[src/rtl/audionet_pkg.sv]
// Shared definitions for the audio network framing blocks.
//   CH_W    : bits per channel sample
//   N_CH    : channels per TDM frame
//   FRAME_W : width of one assembled frame
//   chan_t  : channel index type
//   frame_t : full frame type
//   state_t : frame assembler state encoding (IDLE / FILL / FULL)
package audionet_pkg;

    localparam int CH_W    = 32;
    localparam int N_CH    = 8;
    localparam int FRAME_W = CH_W * N_CH;
    localparam int CHAN_W  = $clog2(N_CH);

    typedef logic [CHAN_W-1:0]  chan_t;
    typedef logic [FRAME_W-1:0] frame_t;

    // IDLE : block disabled or just enabled
    // FILL : accepting sample beats
    // FULL : period closed (all channels in or s_last seen), waiting for tick
    typedef enum logic [1:0] {
        IDLE = 2'd0,
        FILL = 2'd1,
        FULL = 2'd2
    } state_t;

endpackage

[src/rtl/tdm_frame_pack_merge.sv]
// frame_merge: combinational frame builder used on the frame tick.
// Each output slice takes, in priority order:
//   1. the beat being accepted in this cycle, if it targets that slice
//   2. the assembled sample, if the channel arrived this period
//   3. the previous frame's slice (HOLD_ON_MISS=1) or zero (HOLD_ON_MISS=0)
// Ports:
//   asm_data   in   assembly buffer, one slice per channel
//   chan_mask  in   channels received this period
//   beat_en    in   a valid in-range beat is accepted this cycle
//   beat_chan  in   channel of that beat
//   beat_data  in   sample of that beat
//   old_pdata  in   currently presented frame
//   merged     out  frame to present next
//   eff_mask   out  chan_mask including the current beat
module frame_merge
    import audionet_pkg::*;
#(
    parameter int CHANNELS     = N_CH,
    parameter int WIDTH        = CH_W,
    parameter bit HOLD_ON_MISS = 1'b1
) (
    input  logic [CHANNELS-1:0][WIDTH-1:0] asm_data,
    input  logic [CHANNELS-1:0]            chan_mask,
    input  logic                           beat_en,
    input  chan_t                          beat_chan,
    input  logic [WIDTH-1:0]               beat_data,
    input  logic [CHANNELS-1:0][WIDTH-1:0] old_pdata,
    output logic [CHANNELS-1:0][WIDTH-1:0] merged,
    output logic [CHANNELS-1:0]            eff_mask
);

    genvar gi;
    generate
        for (gi = 0; gi < CHANNELS; gi++) begin : g_slice
            logic beat_hit;
            assign beat_hit     = beat_en && (beat_chan == chan_t'(gi));
            assign merged[gi]   = beat_hit      ? beat_data     :
                                  chan_mask[gi] ? asm_data[gi]  :
                                  HOLD_ON_MISS  ? old_pdata[gi] : '0;
            assign eff_mask[gi] = chan_mask[gi] | beat_hit;
        end
    endgenerate

endmodule

[src/rtl/tdm_frame_pack.sv]
// tdm_frame_pack: gathers per-channel samples from a stream and presents one
// CHANNELS x WIDTH frame per frame_tick as a single-cycle valid with pdata,
// plus single-cycle count pulses for missing, duplicate and stalled samples.
// Ports:
//   clk          system clock
//   rst          synchronous active-high reset
//   enable       block enable; low clears assembly state (pdata is held)
//   frame_tick   1-cycle frame-rate strobe
//   s_valid      sample beat valid
//   s_ready      sample beat ready (high only while filling and enabled)
//   s_chan       channel index of the beat
//   s_data       sample data
//   s_last       last beat of this frame period
//   valid        1-cycle frame valid, one cycle after frame_tick
//   pdata        frame, channel n at [n*WIDTH +: WIDTH]; held between valids
//   missIncr     frame emitted with at least one channel absent
//   dupIncr      a channel was written twice in one period (cycle after the beat)
//   overrunIncr  the source was stalled during the period just closed
module tdm_frame_pack
    import audionet_pkg::*;
#(
    parameter int CHANNELS     = N_CH,
    parameter int WIDTH        = CH_W,
    parameter bit HOLD_ON_MISS = 1'b1
) (
    input  logic                      clk,
    input  logic                      rst,
    input  logic                      enable,
    input  logic                      frame_tick,
    input  logic                      s_valid,
    output logic                      s_ready,
    input  chan_t                     s_chan,
    input  logic [WIDTH-1:0]          s_data,
    input  logic                      s_last,
    output logic                      valid,
    output logic [CHANNELS*WIDTH-1:0] pdata,
    output logic                      missIncr,
    output logic                      dupIncr,
    output logic                      overrunIncr
);

    localparam logic [CHANNELS-1:0] FULL_MASK = '1;

    state_t                         state_reg;
    logic [CHANNELS-1:0][WIDTH-1:0] asm_reg;
    logic [CHANNELS-1:0]            mask_reg;
    logic                           stall_reg;
    logic [CHANNELS-1:0][WIDTH-1:0] pdata_reg;
    logic                           valid_reg;
    logic                           miss_reg;
    logic                           dup_reg;
    logic                           over_reg;

    logic                           chan_in_range;
    logic                           accept;
    logic                           beat_en;
    logic                           stall_now;
    logic                           dup_now;
    logic [CHANNELS-1:0][WIDTH-1:0] merged;
    logic [CHANNELS-1:0]            eff_mask;

    // Only a narrower channel count can see indices that do not exist;
    // such beats are consumed but leave the frame untouched.
    generate
        if (CHANNELS == (1 << $bits(chan_t))) begin : g_full_idx
            assign chan_in_range = 1'b1;
        end else begin : g_part_idx
            assign chan_in_range = (int'(s_chan) < CHANNELS);
        end
    endgenerate

    // Gating with enable keeps a beat from being taken in the very cycle
    // the block is being cleared.
    assign s_ready   = enable && (state_reg == FILL);
    assign accept    = s_valid && s_ready;
    assign beat_en   = accept && chan_in_range;
    assign stall_now = enable && s_valid && !s_ready;
    assign dup_now   = beat_en && mask_reg[s_chan];

    frame_merge #(
        .CHANNELS     (CHANNELS),
        .WIDTH        (WIDTH),
        .HOLD_ON_MISS (HOLD_ON_MISS)
    ) u_merge (
        .asm_data  (asm_reg),
        .chan_mask (mask_reg),
        .beat_en   (beat_en),
        .beat_chan (s_chan),
        .beat_data (s_data),
        .old_pdata (pdata_reg),
        .merged    (merged),
        .eff_mask  (eff_mask)
    );

    always_ff @(posedge clk) begin
        if (rst) begin
            state_reg <= IDLE;
            asm_reg   <= '0;
            mask_reg  <= '0;
            stall_reg <= 1'b0;
            pdata_reg <= '0;
            valid_reg <= 1'b0;
            miss_reg  <= 1'b0;
            dup_reg   <= 1'b0;
            over_reg  <= 1'b0;
        end else if (!enable) begin
            // Soft clear: everything but the presented frame.
            state_reg <= IDLE;
            asm_reg   <= '0;
            mask_reg  <= '0;
            stall_reg <= 1'b0;
            valid_reg <= 1'b0;
            miss_reg  <= 1'b0;
            dup_reg   <= 1'b0;
            over_reg  <= 1'b0;
        end else begin
            valid_reg <= 1'b0;
            miss_reg  <= 1'b0;
            over_reg  <= 1'b0;
            dup_reg   <= dup_now;

            if (beat_en) begin
                asm_reg[s_chan] <= s_data;
            end

            if (frame_tick) begin
                // The beat taken in the tick cycle is already folded into
                // merged/eff_mask, so the new period starts empty.
                pdata_reg <= merged;
                valid_reg <= 1'b1;
                miss_reg  <= (eff_mask != FULL_MASK);
                over_reg  <= stall_reg || stall_now;
                mask_reg  <= '0;
                stall_reg <= 1'b0;
                state_reg <= FILL;
            end else begin
                mask_reg <= eff_mask;
                if (stall_now) begin
                    stall_reg <= 1'b1;
                end
                case (state_reg)
                    IDLE: state_reg <= FILL;
                    FILL: begin
                        if (accept && ((eff_mask == FULL_MASK) || s_last)) begin
                            state_reg <= FULL;
                        end
                    end
                    default: state_reg <= state_reg;
                endcase
            end
        end
    end

    assign valid       = valid_reg;
    assign pdata       = pdata_reg;
    assign missIncr    = miss_reg;
    assign dupIncr     = dup_reg;
    assign overrunIncr = over_reg;

endmodule
[config.mk]
export PLATFORM = ihp-sg13g2
export DESIGN_NAME = tdm_frame_pack
export DESIGN_NICKNAME = d
export VERILOG_FILES = /design/src/rtl/audionet_pkg.sv /design/src/rtl/tdm_frame_pack_merge.sv /design/src/rtl/tdm_frame_pack.sv
export SDC_FILE = /design/constraint.sdc
export NUM_CORES = 1
export LEC_CHECK = 0
export CORE_MARGIN = 24
export CORE_UTILIZATION = 25
export CTS_CLUSTER_DIAMETER = 150
export DETAILED_ROUTE_END_ITERATION = 12
export DONT_BUFFER_PORTS = 1
export PLACE_DENSITY = 0.44
export SLEW_MARGIN = 20
export SYNTH_ARGS = -nofsm -noshare
export SYNTH_HDL_FRONTEND = slang
export SYNTH_HIERARCHICAL = 1
export SYNTH_SLANG_ARGS = --single-unit
[constraint.sdc]
create_clock -name clk -period 2.1 [get_ports clk]
set_input_delay 0.105 -clock clk [delete_from_list [all_inputs] [get_ports clk]]
set_output_delay 0.105 -clock clk [all_outputs]
set_load 0.03 [all_outputs]
Word-level counts from Yosys, hierarchy flattened. Index checks and enable logic that the tools add are counted.

Output and inout bits: 261. Logic and storage cells: 116. Input port bits: 41. Register bits: 527.

Magnitude comparators: 2. Eq/ne operators: 12. Muxes and demuxes: 25. Reduce and logical (&&, ||, !) cells: 43. Bitwise operators: 10.

Operators with widths (number): $mux W32 (17); $bwmux W256 (1); $demux W32 S3 (1); $reduce_and A3 Y1 (8); $reduce_bool A2 Y1 (9); $logic_and A1 B1 Y1 (15); $eq A3 B3 Y1 const B (4); $eq A8 B8 Y1 const B (1); $ne A8 B8 Y1 const B (1); $or A1 B1 Y1 (8); $eq A3 B2 Y1 const B (2); $reduce_or A3 Y1 (2); $lt A3 B4 Y1 const B (1); $pmux W2 S2 (1); $reduce_and A2 Y1 (2); $bmux W1 S3 (1); $eq A3 B1 Y1 const B (1); $ge A3 B1 Y1 const B (1); $logic_not A3 Y1 (1); $mux W1 (3); $ne A3 B2 Y1 const B (1); $reduce_bool A3 Y1 (1); $eq A2 B1 Y1 const B (1); $logic_not A2 Y1 (1); 6 further kinds (8).

Longest topological paths before layout. Gate-level depths: netlist (run 1).

Depth in word-level cells: 11. Gate-level depth with buffers: 14.

By module. Netlist (run 1), hierarchy kept.

By module, submodules not included: tdm_frame_pack (sequential area each 25817.1 µm², area each 42473.2 µm², times used 1, cells an instance 2090); frame_merge (sequential area each 0.0 µm², area each 10841.0 µm², times used 1, cells an instance 702).

Least setup slack after synthesis (run 1). OpenSTA, ideal clock, no wires.

Path type: register to register. Start: reg state_reg[0]. End: reg state_reg[0]. Period minus slack after synthesis: 1.548 ns. Arrival time: 1.415 ns. Setup time: 0.133 ns. Setup slack: 0.552 ns. Stages on the path, launching flop included: 13. Data required time: 1.967 ns. Cells stage by stage: dfrbpq_1 -> nor2b_2 -> buf_8 -> and2_1 -> nor2b_2 -> and3_1 -> buf_8 -> buf_8 -> or2_1 -> and4_1 -> buf_1 -> a21o_1 -> a221oi_1.

Cells in the longest elaborated chain, start to end: 10.

Ends and longest elaborated chain: start: declaration (line tdm_frame_pack.sv:44) `state_t state_reg;`; start signal: assignment (line tdm_frame_pack.sv:148) `default: state_reg <= state_reg;`; $eq A2 B1 Y1 (line tdm_frame_pack.sv:74) `assign s_ready = enable && (state_reg == FILL);`; $logic_and A1 B1 Y1 (line tdm_frame_pack.sv:74); $logic_and A1 B1 Y1 (line tdm_frame_pack.sv:75) `assign accept = s_valid && s_ready;`; named net accept (line tdm_frame_pack.sv:55) `logic accept;`; $logic_and A1 B1 Y1 (line tdm_frame_pack_merge.sv:36) `assign beat_hit = beat_en && (beat_chan == chan_t'(gi));`; $or A1 B1 Y1 (line tdm_frame_pack_merge.sv:40) `assign eff_mask[gi] = chan_mask[gi] | beat_hit;`; named net eff_mask[3] (line tdm_frame_pack.sv:60) `logic [CHANNELS-1:0] eff_mask;`; $eq A8 B8 Y1 (line tdm_frame_pack.sv:144) `if (accept && ((eff_mask == FULL_MASK) || s_last)) begin`; $logic_or A1 B1 Y1 (line tdm_frame_pack.sv:144); $logic_and A1 B1 Y1 (line tdm_frame_pack.sv:144); $ne A3 B2 Y1 (no source line); $reduce_and A2 Y1 (no source line).

The timed path passes the listed nets, and every way through them passes these cells. A chain may end at the register's enable or synchronous reset.

Worst setup path after layout (run 1).
Start: reg state_reg[0]. End: reg state_reg[1].

Cells in the longest elaborated chain, start to end: 10.

Ends and longest elaborated chain (line): $eq A2 B1 Y1 (tdm_frame_pack.sv:74); $logic_and A1 B1 Y1 (tdm_frame_pack.sv:74); $logic_and A1 B1 Y1 (tdm_frame_pack.sv:75); named net accept (tdm_frame_pack.sv:55); $logic_and A1 B1 Y1 (tdm_frame_pack_merge.sv:36); $or A1 B1 Y1 (tdm_frame_pack_merge.sv:40); named net eff_mask[2] (tdm_frame_pack.sv:60); $eq A8 B8 Y1 (tdm_frame_pack.sv:144); $logic_or A1 B1 Y1 (tdm_frame_pack.sv:144); $logic_and A1 B1 Y1 (tdm_frame_pack.sv:144); $ne A2 B1 Y1 (no source line); $reduce_and A2 Y1 (no source line).

The timed path passes the listed nets, and every way through them passes these cells.

==> results of run 1 <==
-- layer usage --
metal	track usage, %	vias up	part of all wire, %
Metal5	0	-	0.064
Metal4	0	16	0.72
Metal3	13.07	149	48
Metal2	16.86	9668	51
Metal1	-	10650	-
-- synthesized netlist by cell type, drive strengths merged --
master  number
a21o         1
or2          3
a21oi      324
nor2b       40
and2       302
o21ai        1
tiehi        1
dfrbpq     527
inv          4
nand3b       1
mux2       708
nand4        9
nand2      516
nor2        36
and3         2
nor3         2
a22oi        2
a221oi       1
nand2b       8
buf        298
and4         3
nand3        3
-- per-stage QoR --
stage / total power, mW / utilization [%] / hold slack [ps] / std cells
finish: 24.54 / 28.87 / 54.87 / 3475
CTS: 24.61 / 28.79 / 0.5594 / 3460
global placement: 14.26 / 26.33 / 231.1 / 3314
global route: 25.14 / 28.86 / 0.8348 / 3474
floorplan: 14.21 / - / 221.9 / 3318
detailed placement: 14.26 / 26.33 / 239.3 / 3314
-- layout make-up --
| type | count | area [um2] |
|---|---|---|
| repair buffers | 356 | 3578 |
| fillers | 13980 | 150200 |
| clock buffers | 97 | 4400 |
| diodes | 1 | 5.443 |
| clock inverters | 1 | 5.443 |
| multi-input cells | 1962 | 23310 |
| flip-flops and latches | 527 | 25820 |
| tie cells | 527 | 3825 |
| inverters | 4 | 23.59 |
-- what timing repair did --
| action | 4_1_cts | 5_1_grt |
|---|---|---|
| setup buffers | 0 | 1 |
| hold endpoints to repair | 265 | 2 |
| pin swaps | 0 | 1 |
| resized for setup | 1 | 1 |
| setup endpoints to repair | 5 | 1 |
| hold buffers | 48 | 3 |
-- cells by family (layout without fill, tap and decap cells) --
kind of cell	Yosys count	in the layout	share of synthesized area (%)
mux	708	708	24.10
flops	527	527	48.42
simple gates	925	925	13.97
compound gates	329	329	5.622
buf+inv	302	458	7.865
other cells	1	528	0.01361
-- worst paths after layout --
kind	start	to	slack [ps]	cells after the start
worst max-delay path	state_reg[0]$_SDFFE_PP0P_	state_reg[1]$_SDFFE_PP0P_	170	10
worst min-delay path	s_chan[0]	mask_reg[6]$_SDFF_PP0_	50	3
worst min register to register	state_reg[0]$_SDFFE_PP0P_	state_reg[0]$_SDFFE_PP0P_	370	2
worst max register to register	state_reg[0]$_SDFFE_PP0P_	state_reg[1]$_SDFFE_PP0P_	170	10
-- power by group through the flow --
stage	clock network, mW	registers [mW]	logic (mW)
after floorplan	0	13.7	0.467
after global placement	0	13.8	0.507
after detailed placement	0	13.8	0.504
after CTS	10.3	13.6	0.667
after global routing	10.7	13.6	0.808
final	10.2	13.6	0.713
-- worst max-delay path, delay by kind of cell, from the launching register on --
kind	cells	cell delay [ps]
AND/OR/NAND/NOR	6	860
buffers and inverters	2	590
flip-flops	1	190
AO/OA/AOI/OAI	2	180
==> key figures, run 1 <==
Status
  – Run status: complete, but fails checks
  – Violated checks: max-fanout violations

Worst setup path
  – Worst Path Max Fanout: 8
  – Endpoint required time on the critical path: 2330 ps
  – Worst stage delay on the critical path: 380 ps
  – Crit-path most repeated cell: sg13g2_nor2b_2
  – Critical path cell sequence: nor2b_2 -> and2_1 -> nor2b_2 -> nand3_1 -> buf_2 -> nand2b_1 -> and4_1 -> a21oi_1 -> o21ai_1 -> dlygate4sd3_1
  – CP endpoint kind: flip-flop
  – Kind of start point of the critical path: flip-flop
  – Critical path's slowest cell: sg13g2_dlygate4sd3_1
  – Data arrival time of the critical path: 2170 ps
  – Path type of the worst setup path: reg2reg

STA
  – Achievable Freq: 0.5171 GHz
  – Slew Limit Headroom: 70.45%
  – Final count of hold timing violations: 0
  – Minimum clock period: 1934 ps
  – RSZ-0062 raised after global routing: false
  – Pins over their slew limit: 0
  – Final cycle utilization of the critical path: 92.10%
  – Measured slew at the worst slew-check pin: 741.0 ps
  – Total Negative Setup Slacks: 0 ps
  – Fin worst setup slack: 166.0 ps
  – Max-fanout violation count: 3
  – Clock skew: 7.968 ps
  – Number of setup violations in the final report: 0

Power and ir drop
  – Sw Ratio: 16.45%
  – Net switching power figure: 4.037 mW
  – Seq pwr share: 55.6%
  – PwrDens: 402.6 mW/mm2
  – Worst IR Drop VDD: 38,910 uV
  – Leak pwr: 9705 nW
  – Internal Pwr Total: 20.50 mW
  – Combinational cell fraction of total power: 2.9%
  – Clock network fraction of design power: 41.5%

Layout
  – Share of layout cells above drive strength 1: 5.786%
  – Total Nets Final: 3,502
  – Most used cells in the layout excluding fill and tap cells: 706 x sg13g2_mux2_1, 527 x sg13g2_dfrbpq_1, 527 x sg13g2_tiehi
  – Most frequent standard cell in the layout excluding fill and tap cells: sg13g2_mux2_1
  – Final design instance area without fill: 0.06097 mm2
  – Layout overhead on the synthesized area: 14.35%

Drt
  – Routed length on Metal2: 76.78 mm
  – Total via count after detailed routing: 20,480
  – Drt pass-1 iters: 5
  – DRC viols: 0
  – Final WL: 151.2 mm
  – Total length of routed Metal3 wires: 73.22 mm
  – DRT antenna net count: 0
  – Final routed wire length divided by cell count: 43.50 um
  – Routed via count divided by cell count: 5.894
  – Metal4 wire length: 1.084 mm
  – Starting DRT DRC Count: 772

Synthesis
  – Avg Inst Size Synth: 19.10 um2
  – Synth top area share: 48.42%
  – Number of warnings reported in the yosys synthesis log: 4
  – Distinct cells, synth: 30
  – Count of mapped cells out of synthesis: 2,792
  – Yosys top cell by area: sg13g2_dfrbpq_1
  – Register area share after synthesis: 48.42%
  – Count of state elements after synthesis: 527
  – Synthesized cell area: 0.05331 mm2
  – Area contributors post-synth: sg13g2_dfrbpq_1 48%, sg13g2_mux2_1 24%, sg13g2_nand2_1 7.0%

Die
  – Number of core rows: 121
  – Die footprint: 0.2599 mm2
  – # Taps: 0
  – Core footprint: 0.2112 mm2
  – Effective utilization at floorplan: 25.24%
  – Die height: 509.8 um
  – Chip Width: 509.8 um
  – Total I/O pin count: 302

CTS
  – Latest clock arrival within the worst-skew pair: 360 ps
  – Cts bufs inserted: 83
  – CTS tree: done
  – CTS Root Buffer Type: sg13g2_buf_16
  – Number of buffers on the longest clock path: 3
  – Clock-pin slew on the worst setup and hold paths: 30 ps
  – Sink count of the clock tree: 527
  – Total number of H-tree levels: 4

Global routing
  – Overflow left after global routing: 0
  – Pin count of the biggest net entering global routing: 207
  – Total GRT Usage: 7.406%
  – Wire length of the first global-routing pass: 205.9 mm
  – Via count of the first global-routing pass: 21,770
  – Number of antenna violations at the first check in global routing: 12

Placed design
  – Worst slack at placement: 1.857 ps
  – Count of input and output buffers: 0
  – Placed Instance Area: 0.05561 mm2
  – GPL Wtd Cong: 0.4851
  – Final HPWL from detailed placement: 109.2 mm

Hold path
  – Min-delay worst type: in2reg

Run
  – Max cap viols: 0
(Power assumes the default switching activity.)
==> inputs of run 2 (changes only) <==
--- a/config.mk
+++ b/config.mk
@@ -7,10 +7,10 @@
 export LEC_CHECK = 0
 export CORE_MARGIN = 24
 export CORE_UTILIZATION = 25
+export CTS_BUF_LIST = sg13g2_buf_4 sg13g2_buf_8 sg13g2_buf_16
 export CTS_CLUSTER_DIAMETER = 150
 export DETAILED_ROUTE_END_ITERATION = 12
 export DONT_BUFFER_PORTS = 1
-export PLACE_DENSITY = 0.44
 export SLEW_MARGIN = 20
 export SYNTH_ARGS = -nofsm -noshare
 export SYNTH_HDL_FRONTEND = slang
==> key figures, run 2 (synthesis results as in run 1) <==
Drt
  – Total length of routed Metal3 wires: 67.30 mm (was 73.22 mm)
  – Routed length on Metal2: 75.61 mm (was 76.78 mm)
  – Final routed wire length divided by cell count: 41.83 um (was 43.50 um)
  – Routed via count divided by cell count: 6.038 (was 5.894)
  – Final WL: 145.8 mm (was 151.2 mm)
  – Drt pass-1 iters: 4 (was 5)
  – Metal4 wire length: 2.807 mm (was 1.084 mm)
  – Total via count after detailed routing: 21,050 (was 20,480)
  – DRT antenna net count: 0 (unchanged)
  – DRC viols: 0 (unchanged)
  – Starting DRT DRC Count: 1,111 (was 772)

Layout
  – Most used cells in the layout excluding fill and tap cells: 706 x sg13g2_mux2_1, 527 x sg13g2_dfrbpq_1, 527 x sg13g2_tiehi (unchanged)
  – Most frequent standard cell in the layout excluding fill and tap cells: sg13g2_mux2_1 (unchanged)
  – Total Nets Final: 3,504 (was 3,502)
  – Share of layout cells above drive strength 1: 5.290% (was 5.786%)
  – Number of standard cells in the final layout excluding fillers: 3,486 (was 3,475)
  – Layout overhead on the synthesized area: 14.42% (was 14.35%)

Placed design
  – GPL Wtd Cong: 0.4923 (was 0.4851)
  – Count of input and output buffers: 0 (unchanged)
  – Placed Cells incl. Taps: 3,316 (was 3,314)
  – Final HPWL from detailed placement: 107.7 mm (was 109.2 mm)

CTS
  – Post-CTS Setup Inserts: 0 (unchanged)
  – Number of buffers on the longest clock path: 3 (unchanged)
  – Latest clock arrival within the worst-skew pair: 350 ps (was 360 ps)
  – Total number of H-tree levels: 4 (unchanged)
  – Cts bufs inserted: 84 (was 83)
  – CTS Root Buffer Type: sg13g2_buf_16 (unchanged)
  – Clock-pin slew on the worst setup and hold paths: 30 ps (about the same)
  – Sink count of the clock tree: 527 (unchanged)
  – CTS tree: done (unchanged)

Hold path
  – Min-delay worst type: in2reg (unchanged)

Worst setup path
  – Endpoint required time on the critical path: 2330 ps (about the same)
  – Crit-path most repeated cell: sg13g2_nor2b_2 (unchanged)
  – Kind of start point of the critical path: flip-flop (unchanged)
  – Crit-path leading delay family: simple AND/OR/NAND/NOR gates (unchanged)
  – Critical path cell sequence: nor2b_2 -> and2_1 -> nor2b_2 -> nand2_1 -> buf_1 -> nand2b_1 -> and4_1 -> a21o_1 -> a221oi_1 -> dlygate4sd3_1 (was nor2b_2 -> and2_1 -> nor2b_2 -> nand3_1 -> buf_2 -> nand2b_1 -> and4_1 -> a21oi_1 -> o21ai_1 -> dlygate4sd3_1)
  – Path type of the worst setup path: reg2reg (unchanged)
  – Critical path's slowest cell: sg13g2_dlygate4sd3_1 (unchanged)
  – CP endpoint kind: flip-flop (unchanged)
  – Worst stage delay on the critical path: 400 ps (was 380 ps)
  – Worst Path Max Fanout: 7 (was 8)
  – Data arrival time of the critical path: 2230 ps (was 2170 ps)
  – Buffers and inverters on the worst path: 2 (unchanged)

STA
  – Pins over their slew limit: 0 (unchanged)
  – Clock skew: 17.30 ps (was 7.968 ps)
  – Total Negative Setup Slacks: 0 ps (unchanged)
  – Achievable Freq: 0.5016 GHz (was 0.5171 GHz)
  – Final count of hold timing violations: 100 (was 0)
  – Minimum clock period: 1994 ps (was 1934 ps)
  – Measured slew at the worst slew-check pin: 465.0 ps (was 741.0 ps)
  – Number of setup violations in the final report: 0 (unchanged)
  – RSZ-0062 raised after global routing: false (unchanged)
  – Hold WS: -63.64 ps (was 54.87 ps)
  – Final cycle utilization of the critical path: 94.94% (was 92.10%)
  – Max-fanout violation count: 1 (was 3)
  – Slew Limit Headroom: 81.46% (was 70.45%)

Die
  – Die height: 509.8 um (unchanged)
  – Number of core rows: 121 (unchanged)
  – Effective utilization at floorplan: 25.24% (unchanged)
  – Total I/O pin count: 302 (unchanged)
  – Chip Width: 509.8 um (unchanged)
  – Core footprint: 0.2112 mm2 (unchanged)
  – Die footprint: 0.2599 mm2 (unchanged)
  – # Taps: 0 (unchanged)

Global routing
  – Total GRT Usage: 7.119% (was 7.406%)
  – Via count of the first global-routing pass: 21,480 (was 21,770)
  – Pin count of the biggest net entering global routing: 197 (was 207)
  – Overflow left after global routing: 0 (unchanged)
  – Wire length of the first global-routing pass: 200.5 mm (was 205.9 mm)
  – Number of antenna violations at the first check in global routing: 8 (was 12)

Power and ir drop
  – PwrDens: 401.4 mW/mm2 (was 402.6 mW/mm2)
  – Final Power: 24.49 mW (was 24.54 mW)
  – Worst IR Drop VDD: 29,000 uV (was 38,910 uV)
  – Leak pwr: 9728 nW (was 9705 nW)

Status
  – Violated checks: negative hold slack, max-fanout violations (was max-fanout violations)
  – Run status: complete, but fails checks (unchanged)

Run
  – Max cap viols: 0 (unchanged)
run 2: cell count changes in the layout (fill, tap and decap cells not counted), sizes merged:
cell / before / now
antennanp: 1 / 8
inv: 5 / 7
dlygate4sd3: 51 / 50
buf: 402 / 405
run 2: worst reg2reg max path, stage by stage (launching register included):
cell and delay [ps]:
sg13g2_dfrbpq_1 190, sg13g2_nor2b_2 170, sg13g2_and2_1 140, sg13g2_nor2b_2 150
sg13g2_nand2_1 120, sg13g2_buf_1 200, sg13g2_nand2b_1 90, sg13g2_and4_1 200
sg13g2_a21o_1 130, sg13g2_a221oi_1 80, sg13g2_dlygate4sd3_1 400
run 2: cell type report:
type / count / area (um2)
clock buffers: 98 / 4445
diodes: 8 / 43.55
flip-flops and latches: 527 / 25820
multi-input cells: 1962 / 23300
inverters: 4 / 23.59
clock inverters: 3 / 18.14
tie cells: 527 / 3825
fillers: 13840 / 150200
repair buffers: 357 / 3525
run 2: repair_timing:
action                                  CTS  global route
resized for setup                         0             3
endpoints found under the setup margin    0             2
hold endpoints to repair                268             6
hold buffers                             47             3
run 2: metrics by stage:
step	worst slack (ps)	instance area (um2)	util (%)
after floorplan	552.1	57130	-
after global placement	393.9	55580	26.31
after detailed placement	354.1	55580	26.31
after CTS	81.56	60810	28.79
after global routing	24.23	61000	28.88
final	106.4	61000	28.88
run 2: worst paths after layout:
path	depth (start not counted)	slack, ps	endpoint	from
setup / recovery	10	110	state_reg[0]$_SDFFE_PP0P_	state_reg[0]$_SDFFE_PP0P_
hold / removal	1	-60	pdata[187]$_SDFFE_PP0P_	rst
setup reg to reg	10	110	state_reg[0]$_SDFFE_PP0P_	state_reg[0]$_SDFFE_PP0P_
hold reg to reg	2	340	overrunIncr$_SDFF_PP0_	stall_reg$_SDFFE_PP0P_
run 2: power breakdown:
group | internal, mW | switching [mW] | total (mW)
clock network | 6.77 | 3.41 | 10.2
registers | 13.6 | 0.0191 | 13.6
logic | 0.170 | 0.488 | 0.658
run 2: per-layer routing:
metal | vias to the layer above | track usage, % | part of all wire, %
Metal2 | 10040 | 16.99 | 52
Metal1 | 10650 | - | -
Metal3 | 339 | 11.88 | 46
Metal4 | 18 | 0.06367 | 1.9
Metal5 | - | 0 | 0.075
